==> src/rtl/int_ctrl_pkg.sv <==
// Shared definitions for the programmable interrupt controller:
// register offsets, cause codes, claim sentinel and FSM encoding.
package int_ctrl_pkg;

    localparam logic [1:0] REG_PENDING = 2'd0;
    localparam logic [1:0] REG_MASK    = 2'd1;
    localparam logic [1:0] REG_EDGE    = 2'd2;
    localparam logic [1:0] REG_CLAIM   = 2'd3;

    localparam logic [2:0] CAUSE_RAM      = 3'd0;
    localparam logic [2:0] CAUSE_DISK     = 3'd1;
    localparam logic [2:0] CAUSE_VRAM     = 3'd2;
    localparam logic [2:0] CAUSE_KEYBOARD = 3'd3;
    localparam logic [2:0] CAUSE_COUNTER  = 3'd4;
    localparam logic [2:0] CAUSE_SWITCH   = 3'd5;

    localparam logic [31:0] CLAIM_NONE = 32'hFFFF_FFFF;

    typedef enum logic [1:0] {
        StIdle,
        StAssert,
        StService
    } state_e;

endpackage

==> src/rtl/int_sync_edge.sv <==
// Two-flop synchroniser for one interrupt source plus a previous-value
// register, giving the synced level and a one-cycle rising-edge pulse.
module int_sync_edge (
    input  logic clk_i,
    input  logic rst_i,
    input  logic src_i,
    output logic level_o,
    output logic rise_o
);

    logic meta_q;
    logic sync_q;
    logic prev_q;

    always_ff @(posedge clk_i or posedge rst_i) begin
        if (rst_i) begin
            meta_q <= 1'b0;
            sync_q <= 1'b0;
            prev_q <= 1'b0;
        end else begin
            meta_q <= src_i;
            sync_q <= meta_q;
            prev_q <= sync_q;
        end
    end

    assign level_o = sync_q;
    assign rise_o  = sync_q & ~prev_q;

endmodule

==> src/rtl/int_ctrl.sv <==
// Programmable interrupt controller: per-source sync and edge/level capture,
// masking, fixed lowest-index priority and claim/EOI sequencing on Wishbone.
module int_ctrl
    import int_ctrl_pkg::*;
#(
    parameter int unsigned        N_SRC    = 6,
    parameter logic [N_SRC-1:0]   MASK_RST = {N_SRC{1'b1}},
    parameter logic [N_SRC-1:0]   EDGE_RST = {N_SRC{1'b1}}
) (
    input  logic             clk,
    input  logic             rst,
    input  logic [N_SRC-1:0] src_int,
    input  logic             STB,
    input  logic             WE,
    input  logic [31:0]      ADDR,
    input  logic [31:0]      DAT_I,
    output logic [31:0]      DAT_O,
    output logic             ACK,
    output logic             INT,
    output logic [31:0]      CAUSE
);

    localparam int unsigned IdxW = (N_SRC > 1) ? $clog2(N_SRC) : 1;

    logic [N_SRC-1:0] src_level;
    logic [N_SRC-1:0] src_rise;

    for (genvar g = 0; g < N_SRC; g++) begin : gen_sync
        int_sync_edge u_sync (
            .clk_i   (clk),
            .rst_i   (rst),
            .src_i   (src_int[g]),
            .level_o (src_level[g]),
            .rise_o  (src_rise[g])
        );
    end

    logic [N_SRC-1:0] pending_q, pending_d;
    logic [N_SRC-1:0] mask_q, mask_d;
    logic [N_SRC-1:0] edge_q, edge_d;
    logic [N_SRC-1:0] pending;
    logic [N_SRC-1:0] clr;

    state_e           state_q, state_d;
    logic [IdxW-1:0]  cause_q, cause_d;
    logic [IdxW-1:0]  svc_q, svc_d;
    logic [IdxW-1:0]  cause_out;
    logic             int_out;

    logic             ack_q;
    logic [31:0]      dat_q, dat_d;
    logic [31:0]      rdata;

    logic             win_valid;
    logic [IdxW-1:0]  win_idx;
    logic [31:0]      win_word;
    logic [31:0]      cause_word;

    logic             access;
    logic             wr;
    logic             rd;
    logic [1:0]       reg_sel;
    logic             claim_ok;
    logic             claim_hit;
    logic             eoi;

    // Edge-mode bits are latched; level-mode bits follow the synced input.
    assign pending = (pending_q & edge_q) | (src_level & ~edge_q);

    // Scan downwards so the lowest index is the last one written.
    always_comb begin
        win_valid = 1'b0;
        win_idx   = '0;
        for (int i = N_SRC - 1; i >= 0; i--) begin
            if (pending[i] && mask_q[i]) begin
                win_valid = 1'b1;
                win_idx   = IdxW'(i);
            end
        end
    end

    always_comb begin
        win_word   = '0;
        win_word[IdxW-1:0] = win_idx;
        cause_word = '0;
        cause_word[IdxW-1:0] = cause_out;
    end

    // Side effects fire only on the cycle ACK goes 0 -> 1.
    assign access    = STB & ~ack_q;
    assign wr        = access & WE;
    assign rd        = access & ~WE;
    assign reg_sel   = ADDR[3:2];
    assign claim_ok  = (state_q == StAssert) && win_valid;
    assign claim_hit = rd && (reg_sel == REG_CLAIM) && claim_ok;
    assign eoi       = wr && (reg_sel == REG_CLAIM) && (state_q == StService);

    always_comb begin
        mask_d = mask_q;
        edge_d = edge_q;
        clr    = '0;
        if (wr) begin
            case (reg_sel)
                REG_PENDING: clr    = DAT_I[N_SRC-1:0];
                REG_MASK:    mask_d = DAT_I[N_SRC-1:0];
                REG_EDGE:    edge_d = DAT_I[N_SRC-1:0];
                default:     ;
            endcase
        end
        if (claim_hit) begin
            clr[win_idx] = 1'b1;
        end
        // A fresh edge wins over any clear in the same cycle.
        pending_d = ((pending_q & ~clr & ~(edge_q ^ edge_d)) | src_rise) & edge_d;
    end

    always_comb begin
        rdata = '0;
        case (reg_sel)
            REG_PENDING: rdata[N_SRC-1:0] = pending;
            REG_MASK:    rdata[N_SRC-1:0] = mask_q;
            REG_EDGE:    rdata[N_SRC-1:0] = edge_q;
            default:     rdata = claim_ok ? win_word : CLAIM_NONE;
        endcase
    end

    always_comb begin
        dat_d = dat_q;
        if (access) begin
            dat_d = WE ? '0 : rdata;
        end
    end

    always_comb begin
        state_d   = state_q;
        cause_d   = cause_q;
        svc_d     = svc_q;
        int_out   = 1'b0;
        cause_out = '0;
        unique case (state_q)
            StIdle: begin
                if (win_valid) begin
                    state_d = StAssert;
                    cause_d = win_idx;
                end
            end
            StAssert: begin
                int_out   = 1'b1;
                cause_out = win_valid ? win_idx : cause_q;
                if (claim_hit) begin
                    state_d = StService;
                    svc_d   = win_idx;
                end else if (!win_valid) begin
                    state_d = StIdle;
                end else begin
                    cause_d = win_idx;
                end
            end
            StService: begin
                cause_out = svc_q;
                if (eoi) begin
                    state_d = StIdle;
                end
            end
            default: state_d = StIdle;
        endcase
    end

    always_ff @(posedge clk or posedge rst) begin
        if (rst) begin
            pending_q <= '0;
            mask_q    <= MASK_RST;
            edge_q    <= EDGE_RST;
            state_q   <= StIdle;
            cause_q   <= '0;
            svc_q     <= '0;
            ack_q     <= 1'b0;
            dat_q     <= '0;
        end else begin
            pending_q <= pending_d;
            mask_q    <= mask_d;
            edge_q    <= edge_d;
            state_q   <= state_d;
            cause_q   <= cause_d;
            svc_q     <= svc_d;
            ack_q     <= STB;
            dat_q     <= dat_d;
        end
    end

    assign ACK   = ack_q;
    assign DAT_O = dat_q;
    assign INT   = int_out;
    assign CAUSE = cause_word;

    logic unused_bits;
    assign unused_bits = ^{ADDR[31:4], ADDR[1:0], DAT_I[31:N_SRC]};

endmodule

==> config.mk <==
export PLATFORM = ihp-sg13g2
export DESIGN_NAME = int_ctrl
export DESIGN_NICKNAME = d
export VERILOG_FILES = /design/src/rtl/int_ctrl_pkg.sv /design/src/rtl/int_sync_edge.sv /design/src/rtl/int_ctrl.sv
export SDC_FILE = /design/constraint.sdc
export NUM_CORES = 1
export LEC_CHECK = 0
export BUFFER_PORTS_ARGS = -buffer_cell sg13g2_buf_2
export CAP_MARGIN = 40
export CORE_ASPECT_RATIO = 1.25
export CORE_MARGIN = 24
export CORE_UTILIZATION = 44
export CTS_CLUSTER_DIAMETER = 100
export DETAILED_ROUTE_END_ITERATION = 10
export PLACE_DENSITY_LB_ADDON = 0.25
export SETUP_SLACK_MARGIN = 0.02
export SYNTH_ARGS = -nofsm -noshare
export SYNTH_HDL_FRONTEND = slang
export SYNTH_HIERARCHICAL = 1
export SYNTH_SLANG_ARGS = --single-unit
==> constraint.sdc <==
create_clock -name clk -period 1.25 [get_ports clk]
set_input_delay 0.1875 -clock clk [delete_from_list [all_inputs] [get_ports clk]]
set_output_delay 0.1875 -clock clk [all_outputs]
set_load 0.02 [all_outputs]
==> ihp-sg13g2_excerpts/config.mk <==
# Excerpt of ihp-sg13g2/config.mk
# A value set with ?= is a default, which the design's own settings replace.
export DONT_USE_CELLS += \
sg13g2_lgcp_1 \
sg13g2_sighold \
sg13g2_slgcp_1 \
sg13g2_dfrbp_2
export IO_PLACER_V ?= Metal2
export IO_PLACER_H ?= Metal3
export CORE_MARGIN ?= 17.5
export PLACE_DENSITY ?= 0.65
export MIN_ROUTING_LAYER    ?= Metal2
export MAX_ROUTING_LAYER    ?= Metal5
==> ihp-sg13g2_excerpts/tech.lef <==
# Excerpt of ihp-sg13g2/lef/sg13g2_tech.lef
LAYER Metal2
  TYPE ROUTING ;
  DIRECTION VERTICAL ;
  PITCH 0.48 ;
  WIDTH 0.20 ;
END Metal2
LAYER Metal3
  TYPE ROUTING ;
  DIRECTION HORIZONTAL ;
  PITCH 0.42 ;
  WIDTH 0.20 ;
END Metal3
LAYER Metal4
  TYPE ROUTING ;
  DIRECTION VERTICAL ;
  PITCH 0.48 ;
  WIDTH 0.20 ;
END Metal4
LAYER Metal5
  TYPE ROUTING ;
  DIRECTION HORIZONTAL ;
  PITCH 0.42 ;
  WIDTH 0.20 ;
END Metal5
# Excerpt of ihp-sg13g2/lef/sg13g2_stdcell.lef
SITE CoreSite
  CLASS CORE ;
  SIZE 0.48 BY 3.78 ;
END CoreSite
==> ihp-sg13g2_excerpts/setRC.tcl <==
# Excerpt of ihp-sg13g2/setRC.tcl
# Resistance in kohm and capacitance in pF, per um of wire. Final timing uses extracted values instead.
set_layer_rc -layer Metal2 -resistance 2.53519E-03 -capacitance 1.69121E-04
set_layer_rc -layer Metal3 -resistance 1.54329E-03 -capacitance 1.82832E-04
set_layer_rc -layer Metal4 -resistance 6.31424E-04 -capacitance 1.66454E-04
set_layer_rc -layer Metal5 -resistance 6.84051E-04 -capacitance 8.57431E-05
set_wire_rc -signal -resistance 2.07259E-03 -capacitance 1.73072E-04
set_wire_rc -clock -resistance 2.48603E-03 -capacitance 1.44812E-04
==> ihp-sg13g2_excerpts/cells.lib <==
/* Excerpt of the cell library that the flow read, with its values unchanged. Cells: for some kinds
   of gate, the type with the most total area after synthesis. It also covers part of the worst
   setup path after synthesis. Delay tables are given for some arcs of that path, cut to the rows
   and columns near its slews and loads. Where several tables fit an arc's edges, the slowest sets
   its delay; tables that set no delay on this path are left out. The other tables are samples, cut
   to their first index points. Other cells, attributes and tables are omitted. */
/* ihp-sg13g2/lib/sg13g2_stdcell_typ_1p20V_25C.lib */
library (sg13g2_stdcell_typ_1p20V_25C) {
  delay_model : table_lookup;
  capacitive_load_unit (1,pf);
  leakage_power_unit : "1pW";
  time_unit : "1ns";
  voltage_unit : "1V";
  input_threshold_pct_fall : 50;
  input_threshold_pct_rise : 50;
  nom_temperature : 25;
  nom_voltage : 1.2;
  output_threshold_pct_fall : 50;
  output_threshold_pct_rise : 50;
  slew_lower_threshold_pct_fall : 20;
  slew_lower_threshold_pct_rise : 20;
  slew_upper_threshold_pct_fall : 80;
  slew_upper_threshold_pct_rise : 80;
  operating_conditions (sg13g2_stdcell_typ_1p20V_25C) {
    process : 1;
    temperature : 25;
    voltage : 1.2;
  }
  lu_table_template (TIMING_DELAY_7x7ds1) {
    variable_1 : input_net_transition;
    variable_2 : total_output_net_capacitance;
  }
  power_lut_template (passive_POWER_7x1ds1) {
    variable_1 : input_transition_time;
  }
  cell (sg13g2_a22oi_1) {
    area : 10.8486;
    pin (Y) {
      direction : "output";
      function : "!((A1*A2)+(B1*B2))";
      timing () {
        related_pin : "A2";
        timing_sense : negative_unate;
        timing_type : combinational;
        when : "(A1 * B1)";
        cell_rise (TIMING_DELAY_7x7ds1) {
          index_1 ("0.0186, 0.0966");
          index_2 ("0.001, 0.0234");
          values ( \
            "0.0613914, 0.19217", \
            "0.0914372, 0.225951" \
          );
        }
      }
    }
    pin (A1) {
      direction : "input";
      capacitance : 0.00310361;
      rise_capacitance : 0.00308057;
      fall_capacitance : 0.00312665;
    }
    pin (A2) {
      direction : "input";
      capacitance : 0.00309569;
      rise_capacitance : 0.00314706;
      fall_capacitance : 0.00304433;
    }
    pin (B1) {
      direction : "input";
      capacitance : 0.00303787;
      rise_capacitance : 0.00317505;
      fall_capacitance : 0.0029007;
    }
    pin (B2) {
      direction : "input";
      capacitance : 0.00301539;
      rise_capacitance : 0.00307879;
      fall_capacitance : 0.002952;
    }
  }
  cell (sg13g2_and3_1) {
    area : 12.7008;
    pin (X) {
      direction : "output";
      function : "(A*B*C)";
      timing () {
        related_pin : "B";
        timing_sense : positive_unate;
        timing_type : combinational;
        cell_rise (TIMING_DELAY_7x7ds1) {
          index_1 ("0.0966, 0.174, 0.3294");
          index_2 ("0.001, 0.0234, 0.039");
          values ( \
            "0.129781, 0.205969, 0.250111", \
            "0.152556, 0.230409, 0.27465", \
            "0.186527, 0.267492, 0.311633" \
          );
        }
      }
    }
    pin (A) {
      direction : "input";
      capacitance : 0.00253572;
      rise_capacitance : 0.0025286;
      fall_capacitance : 0.00254283;
    }
    pin (B) {
      direction : "input";
      capacitance : 0.00251441;
      rise_capacitance : 0.00255653;
      fall_capacitance : 0.00247229;
    }
    pin (C) {
      direction : "input";
      capacitance : 0.00252248;
      rise_capacitance : 0.00257661;
      fall_capacitance : 0.00246835;
    }
  }
  cell (sg13g2_buf_1) {
    area : 7.2576;
    cell_leakage_power : 110.317;
    pin (X) {
      direction : "output";
      function : "A";
    }
    pin (A) {
      direction : "input";
      capacitance : 0.00226339;
      rise_capacitance : 0.00229273;
      fall_capacitance : 0.00223405;
    }
  }
  cell (sg13g2_buf_8) {
    area : 23.5872;
    pin (X) {
      direction : "output";
      function : "A";
      timing () {
        related_pin : "A";
        timing_sense : positive_unate;
        timing_type : combinational;
        cell_rise (TIMING_DELAY_7x7ds1) {
          index_1 ("0.0186, 0.0966");
          index_2 ("0.001, 0.1872");
          values ( \
            "0.0558704, 0.128711", \
            "0.0936785, 0.167695" \
          );
        }
      }
    }
    pin (A) {
      direction : "input";
      capacitance : 0.00856578;
      rise_capacitance : 0.00870885;
      fall_capacitance : 0.00842272;
    }
  }
  cell (sg13g2_dfrbpq_1) {
    area : 48.9888;
    cell_leakage_power : 510.516;
    pin (Q) {
      direction : "output";
      function : "IQ";
      timing () {
        related_pin : "CLK";
        timing_sense : non_unate;
        timing_type : rising_edge;
        cell_rise (TIMING_DELAY_7x7ds1) {
          index_1 ("0.0186, 0.0966, 0.174");
          index_2 ("0.001, 0.0234, 0.039");
          values ( \
            "0.156312, 0.221556, 0.264872", \
            "0.193883, 0.259702, 0.303134", \
            "0.219552, 0.28525, 0.328671" \
          );
        }
      }
    }
    pin (CLK) {
      direction : "input";
      capacitance : 0.00276968;
      rise_capacitance : 0.00296935;
      fall_capacitance : 0.00253673;
      internal_power () {
        rise_power (passive_POWER_7x1ds1) {
          index_1 ("0.0186, 0.0966, 0.174");
          values ( \
            "0.0110468, 0.0106605, 0.0106869" \
          );
        }
      }
    }
    pin (D) {
      direction : "input";
      capacitance : 0.00141962;
      rise_capacitance : 0.00140953;
      fall_capacitance : 0.00142972;
    }
    pin (RESET_B) {
      direction : "input";
      capacitance : 0.00508666;
      rise_capacitance : 0.00509659;
      fall_capacitance : 0.00507838;
    }
    ff (IQ,IQN) {
      clear : "RESET_B'";
      clocked_on : "CLK";
      next_state : "D";
    }
  }
  cell (sg13g2_mux2_2) {
    area : 19.9584;
    pin (X) {
      direction : "output";
      function : "(!S*A0)+(S*A1)";
      timing () {
        related_pin : "S";
        timing_sense : negative_unate;
        timing_type : combinational;
        when : "(A0 * !A1)";
        cell_fall (TIMING_DELAY_7x7ds1) {
          index_1 ("0.0186, 0.0966");
          index_2 ("0.001, 0.0468");
          values ( \
            "0.15996, 0.238554", \
            "0.193317, 0.272163" \
          );
        }
      }
    }
    pin (A0) {
      direction : "input";
      capacitance : 0.00277208;
      rise_capacitance : 0.00281155;
      fall_capacitance : 0.0027326;
    }
    pin (A1) {
      direction : "input";
      capacitance : 0.00287527;
      rise_capacitance : 0.00291488;
      fall_capacitance : 0.00283566;
    }
    pin (S) {
      direction : "input";
      capacitance : 0.00504218;
      rise_capacitance : 0.0050886;
      fall_capacitance : 0.00499575;
    }
  }
  cell (sg13g2_nand2_1) {
    area : 7.2576;
    cell_leakage_power : 81.2456;
    pin (Y) {
      direction : "output";
      function : "!(A*B)";
    }
    pin (A) {
      direction : "input";
      capacitance : 0.00288593;
      rise_capacitance : 0.00292764;
      fall_capacitance : 0.00284422;
    }
    pin (B) {
      direction : "input";
      capacitance : 0.00297812;
      rise_capacitance : 0.00309603;
      fall_capacitance : 0.0028602;
    }
  }
  cell (sg13g2_o21ai_1) {
    area : 9.072;
    pin (Y) {
      direction : "output";
      function : "!((A1+A2)*B1)";
      timing () {
        related_pin : "A2";
        timing_sense : negative_unate;
        timing_type : combinational;
        cell_rise (TIMING_DELAY_7x7ds1) {
          index_1 ("0.0186, 0.0966");
          index_2 ("0.001, 0.0234");
          values ( \
            "0.0584838, 0.216364", \
            "0.0878974, 0.251992" \
          );
        }
      }
    }
    pin (A1) {
      direction : "input";
      capacitance : 0.00337155;
      rise_capacitance : 0.00346418;
      fall_capacitance : 0.00327892;
    }
    pin (A2) {
      direction : "input";
      capacitance : 0.0033406;
      rise_capacitance : 0.00352754;
      fall_capacitance : 0.00315366;
    }
    pin (B1) {
      direction : "input";
      capacitance : 0.00320963;
      rise_capacitance : 0.00329962;
      fall_capacitance : 0.00311964;
    }
  }
}
== After elaboration in Yosys (flattened, before gate mapping) ==
Cells that the tools add are included.
Widths: inputs -> output; s select.

* Bitwise operators: 29
* Equality and inequality tests: 9
* Order comparisons: 2
* Reductions and logical operators: 20
* Muxes and demuxes: 33

{| class="wikitable"
|+ Operators by type and width
! operator !! number
|-
| $mux 32 || 2
|-
| $and 6x6->6 || 5
|-
| $mux 6 || 5
|-
| $mux 26 || 1
|-
| $mux 3 || 8
|-
| $not 6->6 || 3
|-
| $or 6x6->6 || 3
|-
| $pmux 6 s3 || 1
|-
| $logic_and 1x1->1 || 12
|-
| $pmux 3 s2 || 2
|-
| $and 1x1->1 || 9
|-
| $mux 1 || 8
|-
| $mux 2 || 4
|-
| $not 1->1 || 8
|-
| $eq 2x2->1 const B || 3
|-
| $ne 2x2->1 const B || 3
|-
| $pmux 2 s3 || 1
|-
| $reduce_and 2->1 || 3
|-
| $xor 6x6->6 || 1
|-
| $eq 2x1->1 const B || 2
|-
| $logic_not 2->1 || 2
|-
| $lt 3x4->1 const B || 1
|-
| $demux 1 s3 || 1
|-
| $ge 3x1->1 const B || 1
|-
| other kinds (4) || 4
|}

* Output and inout port bits: 66
* Word-level logic and storage cells: 119
* Register bits after elaboration: 77
* Bits of input ports: 74

== Depth between registers and ports, before layout ==
* Word-level depth: 21
* Mapped depth: 7

== Cells and area by module ==
The synthesis kept the hierarchy.

{| class="wikitable"
|+ By module, submodules not included
! module !! seq. area each (µm²) !! times used !! area an instance (µm²) !! cells each
|-
| int_ctrl || 1665.6 || 1 || 4123.5 || 308
|-
| int_sync_edge || 147.0 || 6 || 165.1 || 5
|}

== Worst setup path before layout ==
No wires, ideal clock.

* Path kind: reg2out
* Start point: register edge_q[1]
* End point: output port CAUSE[0]
* Path slack: -33 ps
* Required time: 1062 ps
* Stages on the path, launching flop included: 7
* Arrival time: 1096 ps
* Cells stage by stage: dfrbpq_1 -> mux2_2 -> a22oi_1 -> and3_1 -> buf_8 -> a22oi_1 -> o21ai_1

* Word-level cells in the longest chain between the ends: 8

{| class="wikitable"
|+ Ends and longest elaborated chain
! item !! RTL line !! text
|-
| start: declaration || int_ctrl.sv:40 || <nowiki>logic [N_SRC-1:0] edge_q, edge_d;</nowiki>
|-
| start signal: assignment || int_ctrl.sv:182 || <nowiki>edge_q <= edge_d;</nowiki>
|-
| $not 6->6 || int_ctrl.sv:68 || <nowiki>assign pending = (pending_q & edge_q) | (src_level & ~edge_q);</nowiki>
|-
| $and 6x6->6 || int_ctrl.sv:68 ||
|-
| $or 6x6->6 * || int_ctrl.sv:68 ||
|-
| $logic_and 1x1->1 * || int_ctrl.sv:75 || <nowiki>if (pending[i] && mask_q[i]) begin</nowiki>
|-
| $mux 3 / $mux 1 (equally long branches) (2 in series) || int_ctrl.sv:75 ||
|-
| $mux 3 * || -- ||
|-
| $pmux 3 s2 * || int_ctrl.sv:140 || <nowiki>unique case (state_q)</nowiki>
|-
| end: declaration || int_ctrl.sv:20 || <nowiki>output logic [31:0] CAUSE</nowiki>
|}

Mark *: on every way between the ends. The rest lies on a longest branch, timed or not.

== Worst setup path in the final report ==
* Start point: register edge_q[0]
* End point: output port CAUSE[0]

* Word-level cells in the longest chain between the ends: 7

{| class="wikitable"
|+ Ends and longest elaborated chain
! item !! RTL line
|-
| $not 6->6 || int_ctrl.sv:68
|-
| $and 6x6->6 || int_ctrl.sv:68
|-
| $or 6x6->6 * || int_ctrl.sv:68
|-
| $logic_and 1x1->1 * || int_ctrl.sv:75
|-
| $mux 3 / $mux 1 (equally long branches) || int_ctrl.sv:75
|-
| $mux 3 * || --
|-
| $pmux 3 s2 * || int_ctrl.sv:140
|}

Marked as above.

== Use of the excerpt's cells after synthesis ==
{| class="wikitable"
|+ Cells by type
! cell type !! number !! total area (µm²)
|-
| dfrbpq_1 || 52 || 2547.4
|-
| buf_1 || 58 || 420.9
|-
| nand2_1 || 38 || 275.8
|-
| o21ai_1 || 25 || 226.8
|-
| a22oi_1 || 17 || 184.4
|-
| mux2_2 || 3 || 59.9
|-
| buf_8 || 1 || 23.6
|-
| and3_1 || 1 || 12.7
|-
| types not in the excerpt (23) || 143 || 1362.6
|-
| total || 338 || 5114.2
|}

== Worst setup path after synthesis, arc by arc ==
No wires, ideal clock.

* Path kind: reg2out
* Launch clock arrival: 0.0000 ns

{| class="wikitable"
|+ Arcs
! cell type !! timing arc !! edge in and out !! slew at the input (ns) !! load (pF) !! arc delay (ns)
|-
| dfrbpq_1 || CLK -> Q || rise -> rise || 0.0000 || 0.0170 || 0.1938
|-
| mux2_2 || S -> X || rise -> fall || 0.0785 || 0.0090 || 0.1993
|-
| a22oi_1 || A2 -> Y || fall -> rise || 0.0457 || 0.0164 || 0.1628
|-
| and3_1 || B -> X || rise -> rise || 0.1759 || 0.0087 || 0.1798
|-
| buf_8 || A -> X || rise -> rise || 0.0565 || 0.0240 || 0.0833
|-
| a22oi_1 || A2 -> Y || rise -> fall || 0.0272 || 0.0032 || 0.0609
|-
| o21ai_1 || A2 -> Y || fall -> rise || 0.0708 || 0.0200 || 0.2156
|}

* Arrival time: 1.0955 ns
* Required time: 1.0625 ns
* Path slack: -0.0330 ns

==> run_results.csv <==
group,metric,value,unit
status,status,"finished with violations",
status,violations,"negative setup slack",
timing,tightest_slew,233,ps
critical_path,cp.required,1060,ps
timing,max_freq,0.682,GHz
critical_path,path_common_cell,"a22oi_1",
critical_path,critPathTopFamily,"compound AO/OA/AOI/OAI gates",
timing,fin_worst_hold_slack,36.5,ps
clock_network,cts_buffers,9,
run,drv_cap,0,
final_layout,n_antenna_cell,0,
final_layout,fin_nets,507,
critical_path,crit_buf_inv,1,
critical_path,end_kind,"output pin",
critical_path,slowest_delay,200,ps
logic_synthesis,synth_seq_cells,52,
clock_network,cts_sinks,52,
clock_network,cts.clk_slew.worst_paths,50,ps
detailed_routing,drt_pass1_iterations,4,
timing,final_hold_viol_count,0,
logic_synthesis,netlist_area,0.00511,mm2
power,p_leak,0.353,uW
global_routing,track_usage,0.0622,
place,pre_cts_slack,9.04,ps
logic_synthesis,ys_seq_area_frac,0.498,
critical_path,crit_slowest_cell,"dfrbpq_2",
die,rows,31,
die,io_pins,140,
timing,fin_ws,-215,ps
detailed_routing,wl_per_cell,25.2,um
final_layout,instances_no_fill,436,
final_layout,drive_gt1_frac,0.209,
place,dpl_cell_area,0.00578,mm2
global_routing,grt_max_degree,9,
logic_synthesis,ys_warn_count,9,
final_layout,utilization,0.536,
critical_path,crit_chain,"mux2_2, a22oi_1, and3_2, a22oi_1, o21ai_1, buf_2",
final_layout,area_growth,18.0,%
power,p_per_area,773,mW/mm2
power,ir_worst_vdd,5.93,mV
detailed_routing,routed_wl,11000,um
logic_synthesis,netlist_top_cells_area,"dfrbpq_1 50%, buf_1 8.2%, nand2_1 5.4%",
die,die_w,144,um
logic_synthesis,netlist_instances,338,
timing,period_minus_slack,1470,ps
timing,slew_violations,0,
timing,fin_worst_skew,7.28,ps
global_routing,overflow,0,
clock_network,insertion_delay,240,ps
clock_network,cts_root_buf,"buf_4",
global_routing,antenna_found_initial,0,
timing,drv_fanout,0,
detailed_routing,drc_errors,0,
place,numPlacedInstances,416,
critical_path,arrival,1280,ps
timing,period_share,1.17,
global_routing,grt_pass1_vias,2445,
die,start_util,0.455,
hold_path,hold_class,"input pin to register",
timing,grt_setup_unrepaired,"yes",
timing,maxSlewHeadroom,0.907,
clock_network,clock_path_buffers,2,
logic_synthesis,yosys.area.top_type,"dfrbpq_1",
critical_path,critPathKind,"register to output pin",
place,hpwl,9070,um
detailed_routing,via_per_inst,5.53,
detailed_routing,drt_iter0_drc,168,
logic_synthesis,synth.avg_cell_area,15.1,um2
die,num_tap_cells,0,
die,core_area,0.0112,mm2
logic_synthesis,synth_top_cell_area_share,0.498,
die,die_h,169,um
final_layout,design_area,0.00603,mm2
place,io_buffers,54,
critical_path,crit_fanout,4,
logic_synthesis,synth_cell_types,31,
timing,setup_violations,3,
critical_path,cp-start-kind,"register",
global_routing,grt_pass1_wl,16800,um
detailed_routing,antenna_left,0,
clock_network,cts-htree-levels,3,
detailed_routing,vias,2413,
clock_network,cts_tree,"done",
die,die_area,0.0243,mm2
place,gp_congestion,0.584,
[per-layer routing]
| layer | GRT usage | wire, um | vias to the layer above |
|---|---|---|---|
| Metal1 | - | - | 1290 |
| Metal2 | 0.157 | 5740 | 1067 |
| Metal3 | 0.0977 | 4950 | 56 |
| Metal4 | 0.00113 | 311 | 0 |
| Metal5 | 0 | 0 | - |
[layout by cell type, fill, tap and decap left out]
cell type and n:
a21o_1 7, a21oi_1 16, a221oi_1 3, a22oi_1 17, and2_1 9, and3_2 1, buf_1 53, buf_2 60
buf_4 12, buf_8 2, dfrbpq_1 49, dfrbpq_2 3, dlygate4sd3_1 2, inv_1 34, mux2_1 5, mux2_2 3
nand2_1 38, nand2b_1 10, nand2b_2 1, nand3_1 2, nand3b_1 4, nand4_1 5, nor2_1 10, nor2b_1 3
nor2b_2 7, nor3_1 5, nor3_2 1, nor4_1 7, nor4_2 1, o21ai_1 25, or2_1 10, or3_1 2
tielo 29
[report_power, final]
group | internal [uW] | switching, uW
registers | 2630 | 111
clock network | 284 | 364
logic | 547 | 731
total | 3460 | 1210
[cell families (layout without fill, tap and decap cells)]
logic type / Yosys count / after routing / synth area share
DFF: 52 / 52 / 0.498
and+or+nand+nor: 116 / 116 / 0.207
AOI/OAI and AO/OA: 68 / 68 / 0.135
muxes: 8 / 8 / 0.0294
other: 1 / 29 / 0.00142
buffers and inverters: 93 / 163 / 0.129
[final cells by class]
class	instances	area, um2
inverters	30	163
tie cells	29	210
multi-input cells	192	1900
flip-flops and latches	52	2550
clock inverters	4	21.8
clock buffers	10	138
repair buffers	119	1050
fillers	657	5210
[per-stage QoR]
step / TNS, ps / total power (uW)
floorplan: 0 / 3620
global placement: -1.18 / 3980
detailed placement: 0 / 4010
CTS: -655 / 4700
global route: -887 / 4920
finish: -587 / 4670
[registers in the layout, indices dropped and copies added, names as in the netlist]
register / count
mask_q: 6
gen_sync.u_sync/meta_q: 6
gen_sync.u_sync/prev_q: 6
pending_q: 6
edge_q: 6
gen_sync.u_sync/level_o: 6
DAT_O: 7
state_q: 2
svc_q: 3
cause_q: 3
ACK: 1
[final timing paths]
check / start / end / slack (ps) / cells after the start
max: edge_q[0] / CAUSE[0] / -220 / 6
min reg2reg: gen_sync[5].u_sync/meta_q / gen_sync[5].u_sync/level_o / 200 / 0
min: src_int[2] / gen_sync[2].u_sync/meta_q / 40 / 1
max in group asynchronous: rst / edge_q[5] / 540 / 3
min in group asynchronous: rst / gen_sync[4].u_sync/meta_q / 260 / 2
max reg2reg: edge_q[0] / DAT_O[0] / 70 / 7
[repair_timing]
action                                 in CTS  in global routing
gates cloned                                0                  0
hold buffers                                0                  2
resized for setup                           4                  0
pin swaps                                   4                  0
setup buffers                               3                  4
setup endpoints to repair                   4                 13
endpoints found under the hold margin       0                  2
[Yosys cell counts]
library cell,count
buf_2,1
nor2b_1,4
nor3_1,5
mux2_2,3
nand3b_1,4
nand2b_1,10
or2_1,10
a221oi_1,3
nand2_1,38
a22oi_1,17
nand3_1,2
buf_8,1
nor3_2,1
nor4_1,7
a21o_1,7
and3_1,1
inv_1,30
tielo,1
o21ai_1,25
nand4_1,5
a21oi_1,16
mux2_1,5
nor4_2,1
dfrbpq_1,52
and2_1,9
buf_4,3
nor2b_2,6
or3_1,2
buf_1,58
nor2_1,10
nand2b_2,1
No activity file was read; power rests on OpenSTA's default activity.
